<file path="src/rtl/serial_add_pkg.sv">
// ============================================================================
//  Module      : serial_add_pkg
//  Description : Shared state encoding and counter-width helper for the
//                bit-serial addition controller.
//  Revision    : 1.0 - initial release
// ============================================================================
`default_nettype none

package serial_add_pkg;

    typedef enum logic [1:0] {
        IDLE = 2'd0,
        RUN  = 2'd1,
        DONE = 2'd2
    } state_t;

    // Bit counter must hold 0..WIDTH without wrapping.
    function automatic int cnt_width(input int width);
        return $clog2(width + 1);
    endfunction

endpackage

`default_nettype wire

</file>
<file path="src/rtl/FA.sv">
// ============================================================================
//  Module      : FA
//  Description : Single-bit full-adder cell with propagate output.
//  Revision    : 1.0 - initial release
// ============================================================================
`default_nettype none

module FA (
    input  logic a,
    input  logic b,
    input  logic Cin,
    output logic Cout,
    output logic P,
    output logic S
);

    assign P    = a ^ b;
    assign S    = P ^ Cin;
    assign Cout = (a & b) | (P & Cin);

endmodule

`default_nettype wire

</file>
<file path="src/rtl/serial_add_ctrl.sv">
// ============================================================================
//  Module      : serial_add_ctrl
//  Description : Bit-serial adder controller time-sharing one FA cell, LSB
//                first. Optional subtract mode under macro SERIAL_SUB_EN.
//  Revision    : 1.0 - initial release
// ============================================================================
`default_nettype none

module serial_add_ctrl
    import serial_add_pkg::*;
#(
    parameter int WIDTH = 8
) (
    input  logic             clk,
    input  logic             rst,
    input  logic             start,
    input  logic [WIDTH-1:0] a_in,
    input  logic [WIDTH-1:0] b_in,
    input  logic             cin_in,
`ifdef SERIAL_SUB_EN
    input  logic             sub,
`endif
    output logic             ready,
    output logic             busy,
    output logic             done,
    output logic [WIDTH-1:0] sum,
    output logic             cout,
    output logic             p_all
);

    localparam int                c_cnt_w = cnt_width(WIDTH);
    localparam logic [c_cnt_w-1:0] c_last = c_cnt_w'(WIDTH - 1);
    localparam logic [c_cnt_w-1:0] c_one  = c_cnt_w'(1);

    state_t             r_state;
    state_t             w_state_nxt;
    logic [WIDTH-1:0]   r_a_sh;
    logic [WIDTH-1:0]   r_b_sh;
    logic [c_cnt_w-1:0] r_cnt;
    logic               r_carry;
    logic               r_pacc;
    logic               w_accept;
    logic               w_last;
    logic               w_b_fa;
    logic               w_cout;
    logic               w_p;
    logic               w_s;
    logic [WIDTH-1:0]   w_result;

    assign w_accept = start && ((r_state == IDLE) || (r_state == DONE));
    assign w_last   = (r_state == RUN) && (r_cnt == c_last);

    assign ready = (r_state == IDLE) || (r_state == DONE);
    assign busy  = (r_state == RUN);
    assign done  = (r_state == DONE);

    always_ff @(posedge clk or posedge rst) begin
        if (rst) r_state <= IDLE;
        else     r_state <= w_state_nxt;
    end

    always_comb begin
        w_state_nxt = r_state;
        case (r_state)
            IDLE:    if (start) w_state_nxt = RUN;
            RUN:     if (r_cnt == c_last) w_state_nxt = DONE;
            DONE:    w_state_nxt = start ? RUN : IDLE;
            default: w_state_nxt = IDLE;
        endcase
    end

`ifdef SERIAL_SUB_EN
    logic r_sub;

    always_ff @(posedge clk or posedge rst) begin
        if (rst)           r_sub <= 1'b0;
        else if (w_accept) r_sub <= sub;
    end

    // Subtract is A + ~B + 1; the +1 comes in as the initial carry.
    assign w_b_fa = r_b_sh[0] ^ r_sub;

    function automatic logic init_carry(input logic s, input logic c);
        return s ? 1'b1 : c;
    endfunction
`else
    assign w_b_fa = r_b_sh[0];

    function automatic logic init_carry(input logic s, input logic c);
        return s | c;
    endfunction
`endif

    FA u_fa (
        .a    (r_a_sh[0]),
        .b    (w_b_fa),
        .Cin  (r_carry),
        .Cout (w_cout),
        .P    (w_p),
        .S    (w_s)
    );

    // Only WIDTH-1 sum bits need storing; the final bit is taken straight
    // from the cell on the completing edge.
    generate
        if (WIDTH == 1) begin : g_work_w1
            assign w_result = w_s;
        end else begin : g_work_wn
            logic [WIDTH-2:0] r_work;

            assign w_result = {w_s, r_work};

            always_ff @(posedge clk or posedge rst) begin
                if (rst)                  r_work <= '0;
                else if (r_state == RUN)  r_work <= w_result[WIDTH-1:1];
            end
        end
    endgenerate

    always_ff @(posedge clk or posedge rst) begin
        if (rst) begin
            r_a_sh  <= '0;
            r_b_sh  <= '0;
            r_cnt   <= '0;
            r_carry <= 1'b0;
            r_pacc  <= 1'b0;
            sum     <= '0;
            cout    <= 1'b0;
            p_all   <= 1'b0;
        end else begin
            if (w_accept) begin
                r_a_sh  <= a_in;
                r_b_sh  <= b_in;
                r_cnt   <= '0;
`ifdef SERIAL_SUB_EN
                r_carry <= init_carry(sub, cin_in);
`else
                r_carry <= init_carry(1'b0, cin_in);
`endif
                r_pacc  <= 1'b1;
            end else if (r_state == RUN) begin
                r_a_sh  <= r_a_sh >> 1;
                r_b_sh  <= r_b_sh >> 1;
                r_cnt   <= r_cnt + c_one;
                r_carry <= w_cout;
                r_pacc  <= r_pacc & w_p;
            end
            if (w_last) begin
                sum   <= w_result;
                cout  <= w_cout;
                p_all <= r_pacc & w_p;
            end
        end
    end

endmodule

`default_nettype wire
</file>
<file path="config.mk">
export PLATFORM = asap7
export DESIGN_NAME = serial_add_ctrl
export DESIGN_NICKNAME = d
export VERILOG_FILES = /design/src/rtl/serial_add_pkg.sv /design/src/rtl/FA.sv /design/src/rtl/serial_add_ctrl.sv
export SDC_FILE = /design/constraint.sdc
export NUM_CORES = 1
export LEC_CHECK = 0
export CELL_PAD_IN_SITES_DETAIL_PLACEMENT = 1
export CELL_PAD_IN_SITES_GLOBAL_PLACEMENT = 2
export CORE_MARGIN = 0.75
export CORE_UTILIZATION = 42
export CORNER = BC
export CTS_CLUSTER_SIZE = 20
export DETAILED_ROUTE_END_ITERATION = 12
export DONT_BUFFER_PORTS = 1
export GPL_TIMING_DRIVEN = 0
export HOLD_SLACK_MARGIN = 10.0
export PLACE_DENSITY = 0.88
export SLEW_MARGIN = 20
export SYNTH_ARGS = -nofsm -noshare
export SYNTH_HDL_FRONTEND = slang
export SYNTH_SLANG_ARGS = --single-unit
</file>
<file path="constraint.sdc">
# times in ps, capacitances in fF
create_clock -name clk -period 192 [get_ports clk]
set_input_delay 0 -clock clk [delete_from_list [all_inputs] [get_ports clk]]
set_output_delay 0 -clock clk [all_outputs]
set_load 1 [all_outputs]
</file>
* Word level (Yosys, flattened, before mapping)
Cells that the tools add are included.
Storage, ports and cells: flip-flop bits (word level) 41, latch bits 0, bits in writable memories 0, ROM bits 0, bits of input ports 20, output and inout port bits 13, logic and storage cells 42, memories kept 0
Operators by class: add/subtract/negate cells 1, multipliers 0, divide/modulo/power cells 0, order comparisons 0, equal/unequal tests 5, shift operators 0, muxes and demuxes 14, bitwise gates (word level) 6, reductions and logical operators 6
Operators by type and width (number):
- 8-bit two-way mux | 4
- 4-bit two-way mux | 2
- 2-bit case mux with 3 select lines | 1
- 1-bit two-way mux | 5
- 4-bit by 1-bit adder with 4-bit output (second input constant) | 1
- 4-bit by 3-bit equality test with 1-bit output (second input constant) | 1
- 2-bit two-way mux | 2
- 1-bit bitwise AND | 3
- 2-bit by 1-bit equality test with 1-bit output (second input constant) | 1
- 2-bit equality test (second input constant) | 1
- 1-bit logical AND | 2
- 2-bit logical NOT | 1
- 2-bit by 1-bit != test with 1-bit output (second input constant) | 1
- 2-bit != test (second input constant) | 1
- 2-bit AND reduction | 1
- 2-bit nonzero test | 1
- 1-bit bitwise XOR | 2
- 1-bit logical OR | 1
- 1-bit bitwise OR | 1

* Longest topological paths before layout
Gate-level depths: netlist of the first run.
depth after elaboration 5, mapped depth 5, gate-level depth less buffers 5

* By module
From an unflattened synthesis of the first run, not the netlist that was laid out.
Second synthesis, totals: cell total of the unflattened synthesis 178, area total of the unflattened synthesis 27.454 um2
By module, submodules not included:
- serial_add_ctrl | times used 1, cells each 174, area each 26.988 um2, sequential area each 15.542 um2
- FA | times used 1, cells each 4, area each 0.467 um2, sequential area each 0.000 um2

* Least setup slack after synthesis of the first run
No wires, ideal clock.
kind flip-flop to flip-flop, start reg r_cnt[0], end reg p_all, library setup time 15.3 ps, arrival 160.4 ps, slack 16.4 ps, cell stages (with the launch flop) 6, path buffers 1, path through DFFASRHQNx1 OR3x1 OR4x1 BUFx3 OR3x1 OAI21x1
Between the ends: longest elaborated chain between the ends 2
Ends and longest elaborated chain:
- start: declaration | line serial_add_ctrl.sv:39 | logic [c_cnt_w-1:0] r_cnt;
- start signal: assignment | line serial_add_ctrl.sv:144 | r_cnt <= r_cnt + c_one;
- 4-bit by 3-bit equality test with 1-bit output | line serial_add_ctrl.sv:51 | assign w_last = (r_state == RUN) && (r_cnt == c_last);
- 1-bit logical AND | line serial_add_ctrl.sv:51
- end signal: assignment | line serial_add_ctrl.sv:151 | p_all <= r_pacc & w_p;
- end: declaration | line serial_add_ctrl.sv:28 | output logic p_all
Every way passes these cells. A chain may end at the register's enable or synchronous reset.

* Final worst setup path of the first run
Ends and elaborated chain as after synthesis.

==> metrics.cfg, run 1 <==
[drt]
vias=2220
drt_iter0_markers=35
first_pass_iters=3
wl_um=667
wl_per_cell_um=1.78
final_antenna_net_count=0
vias_per_cell=5.94
drc_errors=0

[clock_tree]
clk_latency_ps=41
clk_pin_slew_ps=27
cts_sinks=41
htree_levels=2
cts-root-buf=BUFx2
cts_tree=done
clock_path_buffers=2
cts_buffers=5

[setup_path]
r2r-end=p_all
arrival_ps=213
max_stage_delay_ps=59
crit-reg2reg-launch=r_cnt[0]
reg2regPathDepth=5
required_ps=218
path_buf_inv=1
rrSetupSlack_ps=5
cp_top_family=simple AND/OR/NAND/NOR gates
worstPathCellList=OR3x1 > OR4x1 > BUFx3 > OR3x1 > OAI21x1
start_kind=flip-flop
critPathMostFrequentCell=OR3x1
cp_slowest_cell=DFFASRHQNx1
critPathKind=flip-flop to flip-flop
path_max_fanout=10
cp-end-kind=flip-flop

[floorplan]
die_h_um=9.68
die_area_um2=93.8
core_um2=66.0
initial_utilization_pct=42.6
die_x_um=9.68
io_pins=33
rows=30

[global_route]
grt_overflow=0
grt_pass1_wl_um=1070
grt_pass1_vias=2142
grtUsageTotal_pct=9.48
grt_max_degree=42

[layout]
nFillCells=516
antenna_cells=0
drive_gt1_share_pct=38.9
num-nets-final=334
instances_no_fill=374
syn2layout_area_growth_pct=37.2
multi_input_comb_area_um2=10.5
seq_area_um2=15.5

[outcome]
status=finished clean

[synthesis]
synth_seq_area_share_pct=55.3
synth_largest_area_cell=DFFASRHQNx1
synth_most_common_cell=DFFASRHQNx1
ys_warn_count=1
yosys_most_used_dff=DFFASRHQNx1
ys_top_cells_by_count=DFFASRHQNx1, INVx1, AOI21x1, AO21x1, AND3x1
netlist_instances=181
yosys.area.top_type_share_pct=55.3
ys_ff_latch=41
netlist_area_um2=28.1
ys_types=25
async_reset_ff_share_pct=100
synth_area_leaders=DFFASRHQNx1, AOI21x1, AO21x1
postSynthAreaPerCell_um2=0.155

[power_and_ir_drop]
clockPowerShare_pct=10.1
p_sw_share_pct=38.9
p_leak_nw=17.4
p_int_mw=1.04
switching_power_mw=0.665
p_comb_share_pct=50.3
ir_drop_v=0.00791
powerDensity_nw_per_um2=44300
seq_power_share_pct=39.5

[placement]
dp.final_hpwl_um=355
place.gp.congestion=0.520
dp_cells=281
portBuffers=0

[sta]
maxSlewHeadroom_pct=57.7
setup_tns_ps=0
tightest_slew_ps=135
clock_skew_ps=5.29
whs_ps=9.21
maxSlewViolCount=0
hold_viol_final=0
fin_crit_ps=187
setup_viol=0
finalCritPeriodShare_pct=97.6
grt_setup_unrepaired=no
timing.fmax_mhz=5340

[min_path]
hp-class=input pin to asynchronous set/reset pin

[flow_run]
drv_cap=0

[area by class of cell]
type	instances	area share (%)
multi-input combinational	101	27.2
timing repair buffer	85	16.1
clock inverter	1	0.189
sequential	41	40.3
tap	60	4.54
inverter	28	3.29
clock buffer	7	1.59
buffer	10	2.12
tie	41	4.65
[layer usage]
layer	wire length (um)	up-vias	GRT usage, %
M1	-	827	-
M2	250	1227	21.3
M3	339	147	19.8
M4	60	19	2.80
M5	17	0	2.12
M6	0	0	0
M7	0	-	0
[cells in the final DEF, fill, tap and decap left out]
cell type | synthesis | routed
XNOR2x2 | 1 | 1
NAND2x2 | 1 | 1
AO21x1 | 19 | 19
INVx3 | 0 | 1
AND2x2 | 12 | 12
TIEHIx1 | 1 | 41
OR4x1 | 2 | 2
DFFASRHQNx1 | 41 | 41
OA21x2 | 1 | 1
AOI21x1 | 20 | 20
AO221x1 | 1 | 1
FAx1 | 1 | 1
NOR2x1 | 5 | 5
BUFx3 | 2 | 5
OAI21x1 | 3 | 3
AO32x1 | 7 | 7
AND3x1 | 17 | 17
AOI211x1 | 4 | 4
OA211x2 | 1 | 1
BUFx8 | 0 | 1
BUFx4f | 1 | 1
INVx1 | 27 | 25
NAND2x1 | 2 | 2
BUFx2 | 7 | 95
OR3x1 | 3 | 3
AOI22x1 | 1 | 1
INVx2 | 1 | 3
[flip-flops by register name, indices dropped and copies added (netlist names)]
name	count
r_cnt	4
p_all	1
sum	8
r_pacc	1
r_state	2
g_work_wn.r_work	7
r_carry	1
r_a_sh	8
r_b_sh	8
cout	1
[repair_timing]
| action | 4_1_cts | 5_1_grt |
|---|---|---|
| setup endpoints to repair | 0 | 11 |
| resized for setup | 0 | 2 |
| endpoints found under the hold margin | 23 | 41 |
| hold buffers | 80 | 3 |
| setup buffers | 0 | 2 |
[metrics by stage]
stage	util (%)	total power, mW	setup slack, ps	area [um^2]
finish	58.4	1.71	4.60	38.6
CTS	57.7	1.67	0.145	38.1
global placement	47.9	1.40	4.91	31.6
global route	58.4	1.77	0.588	38.6
floorplan	-	1.33	16.4	29.9
detailed placement	47.9	1.41	3.33	31.6
[power groups by stage]
stage	Sequential [mW]	Combinational, mW	Clock (mW)
floorplan	0.665	0.665	0
global placement	0.678	0.718	0
detailed placement	0.681	0.729	0
CTS	0.671	0.828	0.175
global route	0.685	0.902	0.182
finish	0.675	0.860	0.173
[how the worst max path moves through the flow]
stage | cells after the start | startpoint | slack (ps) | to
CTS | 5 | r_state[0] | 0.1 | r_b_sh[1]
floorplan | 5 | r_cnt[0] | 16 | p_all
global placement | 5 | r_state[0] | 5 | r_b_sh[1]
detailed placement | 5 | r_state[0] | 3 | r_cnt[1]
global route | 5 | r_state[0] | 0.6 | r_a_sh[1]
finish | 5 | r_cnt[0] | 5 | p_all
[tightest hold or removal path, stage by stage]
cell and delay (ps):
BUFx2 10, BUFx2 13, INVx2 4, BUFx2 53
[logic make-up after synthesis]
kind of cell,count (synthesis),synth area share (%)
xor+xnor,1,0.570
simple gates,42,13.4
compound gates,57,22.7
fa+ha+maj,1,0.726
buf+inv,38,7.26
flops,41,55.3
other cells,1,0.156
Power figures use the tool's default switching activity.
==> inputs of run 2 (changes only) <==
--- a/config.mk
+++ b/config.mk
@@ -7,7 +7,6 @@
 export LEC_CHECK = 0
 export CELL_PAD_IN_SITES_DETAIL_PLACEMENT = 1
 export CELL_PAD_IN_SITES_GLOBAL_PLACEMENT = 2
-export CORE_MARGIN = 0.75
 export CORE_UTILIZATION = 42
 export CORNER = BC
 export CTS_CLUSTER_SIZE = 20
@@ -15,7 +14,7 @@
 export DONT_BUFFER_PORTS = 1
 export GPL_TIMING_DRIVEN = 0
 export HOLD_SLACK_MARGIN = 10.0
-export PLACE_DENSITY = 0.88
+export PLACE_DENSITY_LB_ADDON = 0.3
 export SLEW_MARGIN = 20
 export SYNTH_ARGS = -nofsm -noshare
 export SYNTH_HDL_FRONTEND = slang
==> constraint.sdc (replaced) <==
# times in ps, capacitances in fF
create_clock -name clk -period 192 [get_ports clk]
set_input_delay 28.8 -clock clk [delete_from_list [all_inputs] [get_ports clk]]
set_output_delay 28.8 -clock clk [all_outputs]
set_load 1 [all_outputs]
==> run 2 against run 1 <==
Hold slack gained 3.3 ps; clock-buffer cell count shrank 1; sequential share of layout area grew 3.0 points; final area shrank 7.0%; largest cell class unchanged; cell count shrank 10%; clock power grew 8%; clock skew shrank 1.2 ps; fmax shrank 0.14%; global-route usage shrank 2.5 points; wire length shrank 17%; highest routed layer unchanged; largest power group unchanged; total power shrank 3.0%.
==> metrics.cfg, run 2 (same netlist as run 1, synthesis figures left out) <==
[sta]
maxSlewViolCount=0  ; unchanged
maxSlewHeadroom_pct=57.7  ; about the same
setup_tns_ps=0  ; unchanged
tightest_slew_ps=135  ; +0.122 ps
grt_setup_unrepaired=no
hold_viol_final=0  ; unchanged
fin_crit_ps=188  ; +0.260 ps
finalCritPeriodShare_pct=97.7  ; +0.14 points
clock_skew_ps=4.05  ; -1.24 ps
timing.fmax_mhz=5330  ; -0.14%
setup_viol=0  ; unchanged
fin_ws_ps=4.34  ; -0.260 ps
whs_ps=12.6  ; +3.35 ps

[layout]
largestRegisters=r_a_sh (8), r_b_sh (8), sum (8)
instances_no_fill=336  ; -10%
layout_common_cells=BUFx2, DFFASRHQNx1, TIEHIx1
seq_area_um2=15.5  ; unchanged
syn2layout_area_growth_pct=27.5
design_area_um2=35.9  ; -7.0%
multi_input_comb_area_um2=10.5  ; unchanged
antenna_cells=0  ; unchanged
nFillCells=489  ; -5.2%
num-nets-final=296  ; -11%
final_common_cell=BUFx2
fin_util_pct=54.3  ; -4.1 points
drive_gt1_share_pct=30.4  ; -8.4 points

[global_route]
grt_pass1_wl_um=894  ; -17%
grt_pass1_vias=1908  ; -11%
grtUsageTotal_pct=7.01  ; -2.5 points
grt_max_degree=42  ; unchanged
grt_overflow=0  ; unchanged

[floorplan]
io_pins=33  ; unchanged
core_um2=66.0  ; unchanged
die_area_um2=104  ; +11%
rows=30  ; unchanged
die_h_um=10.2  ; +5.2%
initial_utilization_pct=42.6  ; unchanged
die_x_um=10.2  ; +5.2%

[placement]
dp.final_hpwl_um=360  ; +1.4%
portBuffers=0  ; unchanged
dpl_cell_area_um2=31.6  ; unchanged
place.gp.congestion=0.528  ; +1.5%
place_ws_ps=4.57  ; +1.24 ps
dp_cells=281  ; unchanged

[setup_path]
arrival_ps=214  ; about the same
start_kind=flip-flop
critPathKind=flip-flop to flip-flop
path_max_fanout=10  ; unchanged
required_ps=218  ; about the same
cp-end-kind=flip-flop

[clock_tree]
cts_tree=done
htree_levels=2  ; unchanged
cts_sinks=41  ; unchanged
clk_latency_ps=40  ; about the same
cts_buffers=5  ; unchanged
clk_pin_slew_ps=29  ; +2 ps
clock_path_buffers=2  ; unchanged
cts-root-buf=BUFx2

[drt]
drt_iter0_markers=43  ; +23%
vias_per_cell=5.96  ; +0.33%
wl_per_cell_um=1.65  ; -7.4%
first_pass_iters=2  ; -1
drc_errors=0  ; unchanged
vias=2001  ; -9.9%
final_antenna_net_count=0  ; unchanged
wl_um=555  ; -17%

[power_and_ir_drop]
p_leak_nw=15.7  ; -9.8%
ir_drop_v=0.00737  ; -6.8%
powerDensity_nw_per_um2=46200  ; +4.3%
finalPower_mw=1.66  ; -3.0%

[flow_run]
drv_cap=0  ; unchanged

[outcome]
status=finished clean

[min_path]
hp-class=input pin to flip-flop

## run 2: cell types whose count changed in the layout (fill, tap and decap cells not counted), sizes merged
cell | previous run | this run
INV | 29 | 30
BUF | 102 | 63
## run 2: area by class of cell
type	instances	area share, %
multi-input cells	101	29.3
clock inverters	2	0.407
tie cells	41	5.00
flip-flops and latches	41	43.3
plain buffers	10	2.24
well taps	60	4.88
repair buffers	47	9.67
clock buffers	6	1.67
inverters	28	3.54
## run 2: worst paths after layout
kind	startpoint	endpoint	slack (ps)	cells past startpoint
worst max-delay path	r_cnt[1]	p_all	4	5
worst min-delay path	start	r_a_sh[7]	13	3
worst max register to register	r_cnt[1]	p_all	4	5
worst min register to register	r_pacc	r_pacc	38	1
max in group asynchronous	rst	r_a_sh[1]	148	2
min in group asynchronous	rst	sum[0]	14	2
## run 2: power breakdown
part / internal (mW) / total [mW] / switching (mW)
Sequential: 0.544 / 0.666 / 0.122
Combinational: 0.400 / 0.803 / 0.403
Clock: 0.0767 / 0.187 / 0.111
Total: 1.02 / 1.66 / 0.636
## run 2: per-layer routing
metal | wire, um | up-vias | GRT usage [%]
M7 | 0 | - | 0
M6 | 0 | 0 | 0
M5 | 15 | 0 | 1.72
M4 | 51 | 24 | 3.06
M3 | 283 | 109 | 14.2
M2 | 205 | 1117 | 15.3
M1 | - | 751 | -
## run 2: critical path: stages (launching register included)
cell,delay (ps)
DFFASRHQNx1,59
OR3x1,31
OR4x1,31
BUFx3,20
OR3x1,25
OAI21x1,6
## run 2: what timing repair did
| action | 4_1_cts | 5_1_grt |
|---|---|---|
| endpoints found under the hold margin | 17 | 35 |
| setup endpoints to repair | 2 | 3 |
| setup buffers | 2 | 1 |
| gates resized for setup | 0 | 1 |
| cloned | 0 | 0 |
| hold buffers | 43 | 1 |
| pin swaps | 1 | 0 |
==> inputs of run 3 (changes only) <==
--- a/config.mk
+++ b/config.mk
@@ -7,7 +7,7 @@
 export LEC_CHECK = 0
 export CELL_PAD_IN_SITES_DETAIL_PLACEMENT = 1
 export CELL_PAD_IN_SITES_GLOBAL_PLACEMENT = 2
-export CORE_UTILIZATION = 42
+export CORE_UTILIZATION = 40
 export CORNER = BC
 export CTS_CLUSTER_SIZE = 20
 export DETAILED_ROUTE_END_ITERATION = 12
@@ -15,6 +15,7 @@
 export GPL_TIMING_DRIVEN = 0
 export HOLD_SLACK_MARGIN = 10.0
 export PLACE_DENSITY_LB_ADDON = 0.3
+export RECOVER_POWER = 25
 export SLEW_MARGIN = 20
 export SYNTH_ARGS = -nofsm -noshare
 export SYNTH_HDL_FRONTEND = slang
==> run 3 against run 2 <==
Fmax grew 0.41%; sequential share of layout area shrank 0.44 points; utilization shrank 0.52 points; via count shrank 1.6%; sequential power is essentially flat; hold slack lost 0.79 ps; final area grew 1.0%; wire length grew 1.8%; clock-buffer cell count grew 2; total power grew 3.9%; clock power grew 17%; critical endpoint unchanged.
==> metrics.cfg, run 3 (same netlist as run 1, synthesis figures left out) <==
[outcome]
status=finished clean

[layout]
instances_no_fill=338  ; +0.60%
num-nets-final=298  ; +0.68%
multi_input_comb_area_um2=10.5  ; unchanged
largestRegisters=r_a_sh (8), r_b_sh (8), sum (8)
antenna_cells=0  ; unchanged
syn2layout_area_growth_pct=28.8
nFillCells=476  ; -2.7%
fin_util_pct=53.8  ; -0.52 points
layout_common_cells=BUFx2, DFFASRHQNx1, TIEHIx1
seq_area_um2=15.5  ; unchanged
drive_gt1_share_pct=30.6  ; +0.14 points
final_common_cell=BUFx2

[drt]
first_pass_iters=3  ; +1
wl_um=565  ; +1.8%
wl_m2_um=222  ; +8.3%
wl_per_cell_um=1.67  ; +1.2%
final_antenna_net_count=0  ; unchanged
drt_iter0_markers=40  ; -7.0%
m4_length_um=41  ; -20%
drc_errors=0  ; unchanged
vias_per_cell=5.83  ; -2.2%
wl_m3_um=273  ; -3.5%
vias=1969  ; -1.6%

[power_and_ir_drop]
p_comb_share_pct=48.5  ; about the same
switching_power_mw=0.642  ; +0.92%
powerDensity_nw_per_um2=47500  ; +2.9%
p_sw_share_pct=37.2  ; -1.1 points
ir_drop_v=0.00795  ; +7.9%
seq_power_share_pct=38.9  ; -1.3 points
p_leak_nw=16.1  ; +2.7%
clockPowerShare_pct=12.7  ; +1.4 points
p_int_mw=1.08  ; +5.8%

[floorplan]
io_pins=33  ; unchanged
die_h_um=10.4  ; +2.0%
core_um2=67.4  ; +2.0%
rows=30  ; unchanged
die_area_um2=108  ; +4.0%
initial_utilization_pct=41.8  ; -0.83 points
die_x_um=10.4  ; +2.0%

[clock_tree]
clk_latency_ps=40  ; about the same
cts_sinks=41  ; unchanged
cts_tree=done
cts-root-buf=BUFx2
clock_path_buffers=2  ; unchanged
htree_levels=2  ; unchanged
cts_buffers=5  ; unchanged
clk_pin_slew_ps=27  ; -3 ps

[global_route]
grt_pass1_vias=1922  ; +0.73%
grt_overflow=0  ; unchanged
grt_max_degree=18  ; -57%
grtUsageTotal_pct=6.72  ; -0.29 points
grt_pass1_wl_um=918  ; +2.7%

[min_path]
hp-class=input pin to flip-flop

[setup_path]
max_stage_delay_ps=62  ; +3 ps
cp_slowest_cell=DFFASRHQNx1
rrSetupSlack_ps=5  ; about the same
critPathKind=flip-flop to flip-flop
worstPathCellList=OR3x1 > OR4x1 > BUFx3 > OR3x1 > OAI21x1
path_buf_inv=1  ; unchanged
arrival_ps=216  ; +2 ps
critPathMostFrequentCell=OR3x1
cp_top_family=simple AND/OR/NAND/NOR gates
start_kind=flip-flop
cp-end-kind=flip-flop
path_max_fanout=10  ; unchanged
required_ps=221  ; +3 ps

[placement]
dp.final_hpwl_um=383  ; +6.6%
place.gp.congestion=0.518  ; -1.8%
portBuffers=0  ; unchanged
dp_cells=283  ; +0.71%

[sta]
maxSlewHeadroom_pct=81.3  ; +24 points
maxSlewViolCount=0  ; unchanged
timing.fmax_mhz=5350  ; +0.41%
tightest_slew_ps=59.8  ; -75.5 ps
clock_skew_ps=3.74  ; -0.309 ps
fin_crit_ps=187  ; -0.767 ps
setup_viol=0  ; unchanged
hold_viol_final=0  ; unchanged
setup_tns_ps=0  ; unchanged
finalCritPeriodShare_pct=97.3  ; -0.40 points

[flow_run]
drv_cap=0  ; unchanged

[run 3: cell count changes in the layout (fill, tap and decap cells not counted)]
cell	before	now
BUFx3	5	7
INVx3	2	0
BUFx12	1	2
BUFx4f	1	2
INVx1	25	26
INVx2	3	2
[run 3: power groups by stage]
stage / Sequential [mW] / Clock [mW] / Combinational [mW]
3_3_place_gp: 0.680 / 0 / 0.725
3_5_place_dp: 0.681 / 0 / 0.735
4_1_cts: 0.672 / 0.221 / 0.817
6_report: 0.669 / 0.218 / 0.835
2_1_floorplan: 0.665 / 0 / 0.665
5_1_grt: 0.682 / 0.228 / 0.879
[run 3: cell type report]
class                      instances  share of cell area (%)
tie                               41                    4.95
tap                               60                    4.83
multi-input combinational        101                    29.0
inverter                          28                    3.46
clock buffer                       8                    2.49
timing repair buffer              49                    10.2
sequential                        41                    42.9
buffer                            10                    2.21
[run 3: worst paths after layout]
kind                        endpoint     start  cells past startpoint
max                            p_all  r_cnt[0]                      5
max reg2reg                    p_all  r_cnt[0]                      5
max in group asynchronous  r_b_sh[2]       rst                      4
min in group asynchronous   r_cnt[2]       rst                      4
min reg2reg                   r_pacc    r_pacc                      1
min                        r_a_sh[0]   a_in[0]                      3
[run 3: per-layer routing]
layer,vias up,GRT usage [%],share of wire [%]
M1,755,-,-
M2,1097,15.2,39
M3,90,12.6,48
M4,27,2.68,7.3
M5,0,2.55,5.0
M6,0,0,0
M7,-,0,0
[run 3: through the flow]
| stage | setup slack, ps | instance area [um^2] | total power, mW | hold WS [ps] |
|---|---|---|---|---|
| 6_report | 5.11 | 36.2 | 1.72 | 11.8 |
| 5_1_grt | -0.661 | 36.2 | 1.79 | 10.0 |
| 4_1_cts | 3.21 | 36.0 | 1.71 | 10.5 |
| 3_5_place_dp | 1.46 | 32.1 | 1.42 | 30.0 |
| 3_3_place_gp | 2.01 | 31.6 | 1.41 | 30.5 |
| 2_1_floorplan | 16.4 | 29.9 | 1.33 | 30.3 |
[run 3: timing repair]
item	4_1_cts	5_1_grt
pin swaps	1	2
hold buffers	39	2
gates cloned	0	0
resized for setup	1	1
endpoints found under the hold margin	24	2
setup buffers	2	4
setup endpoints to repair	4	7
[run 3: tightest hold or removal path: stages]
cell    delay, ps
BUFx2          10
AO32x1         13
AO21x1         13
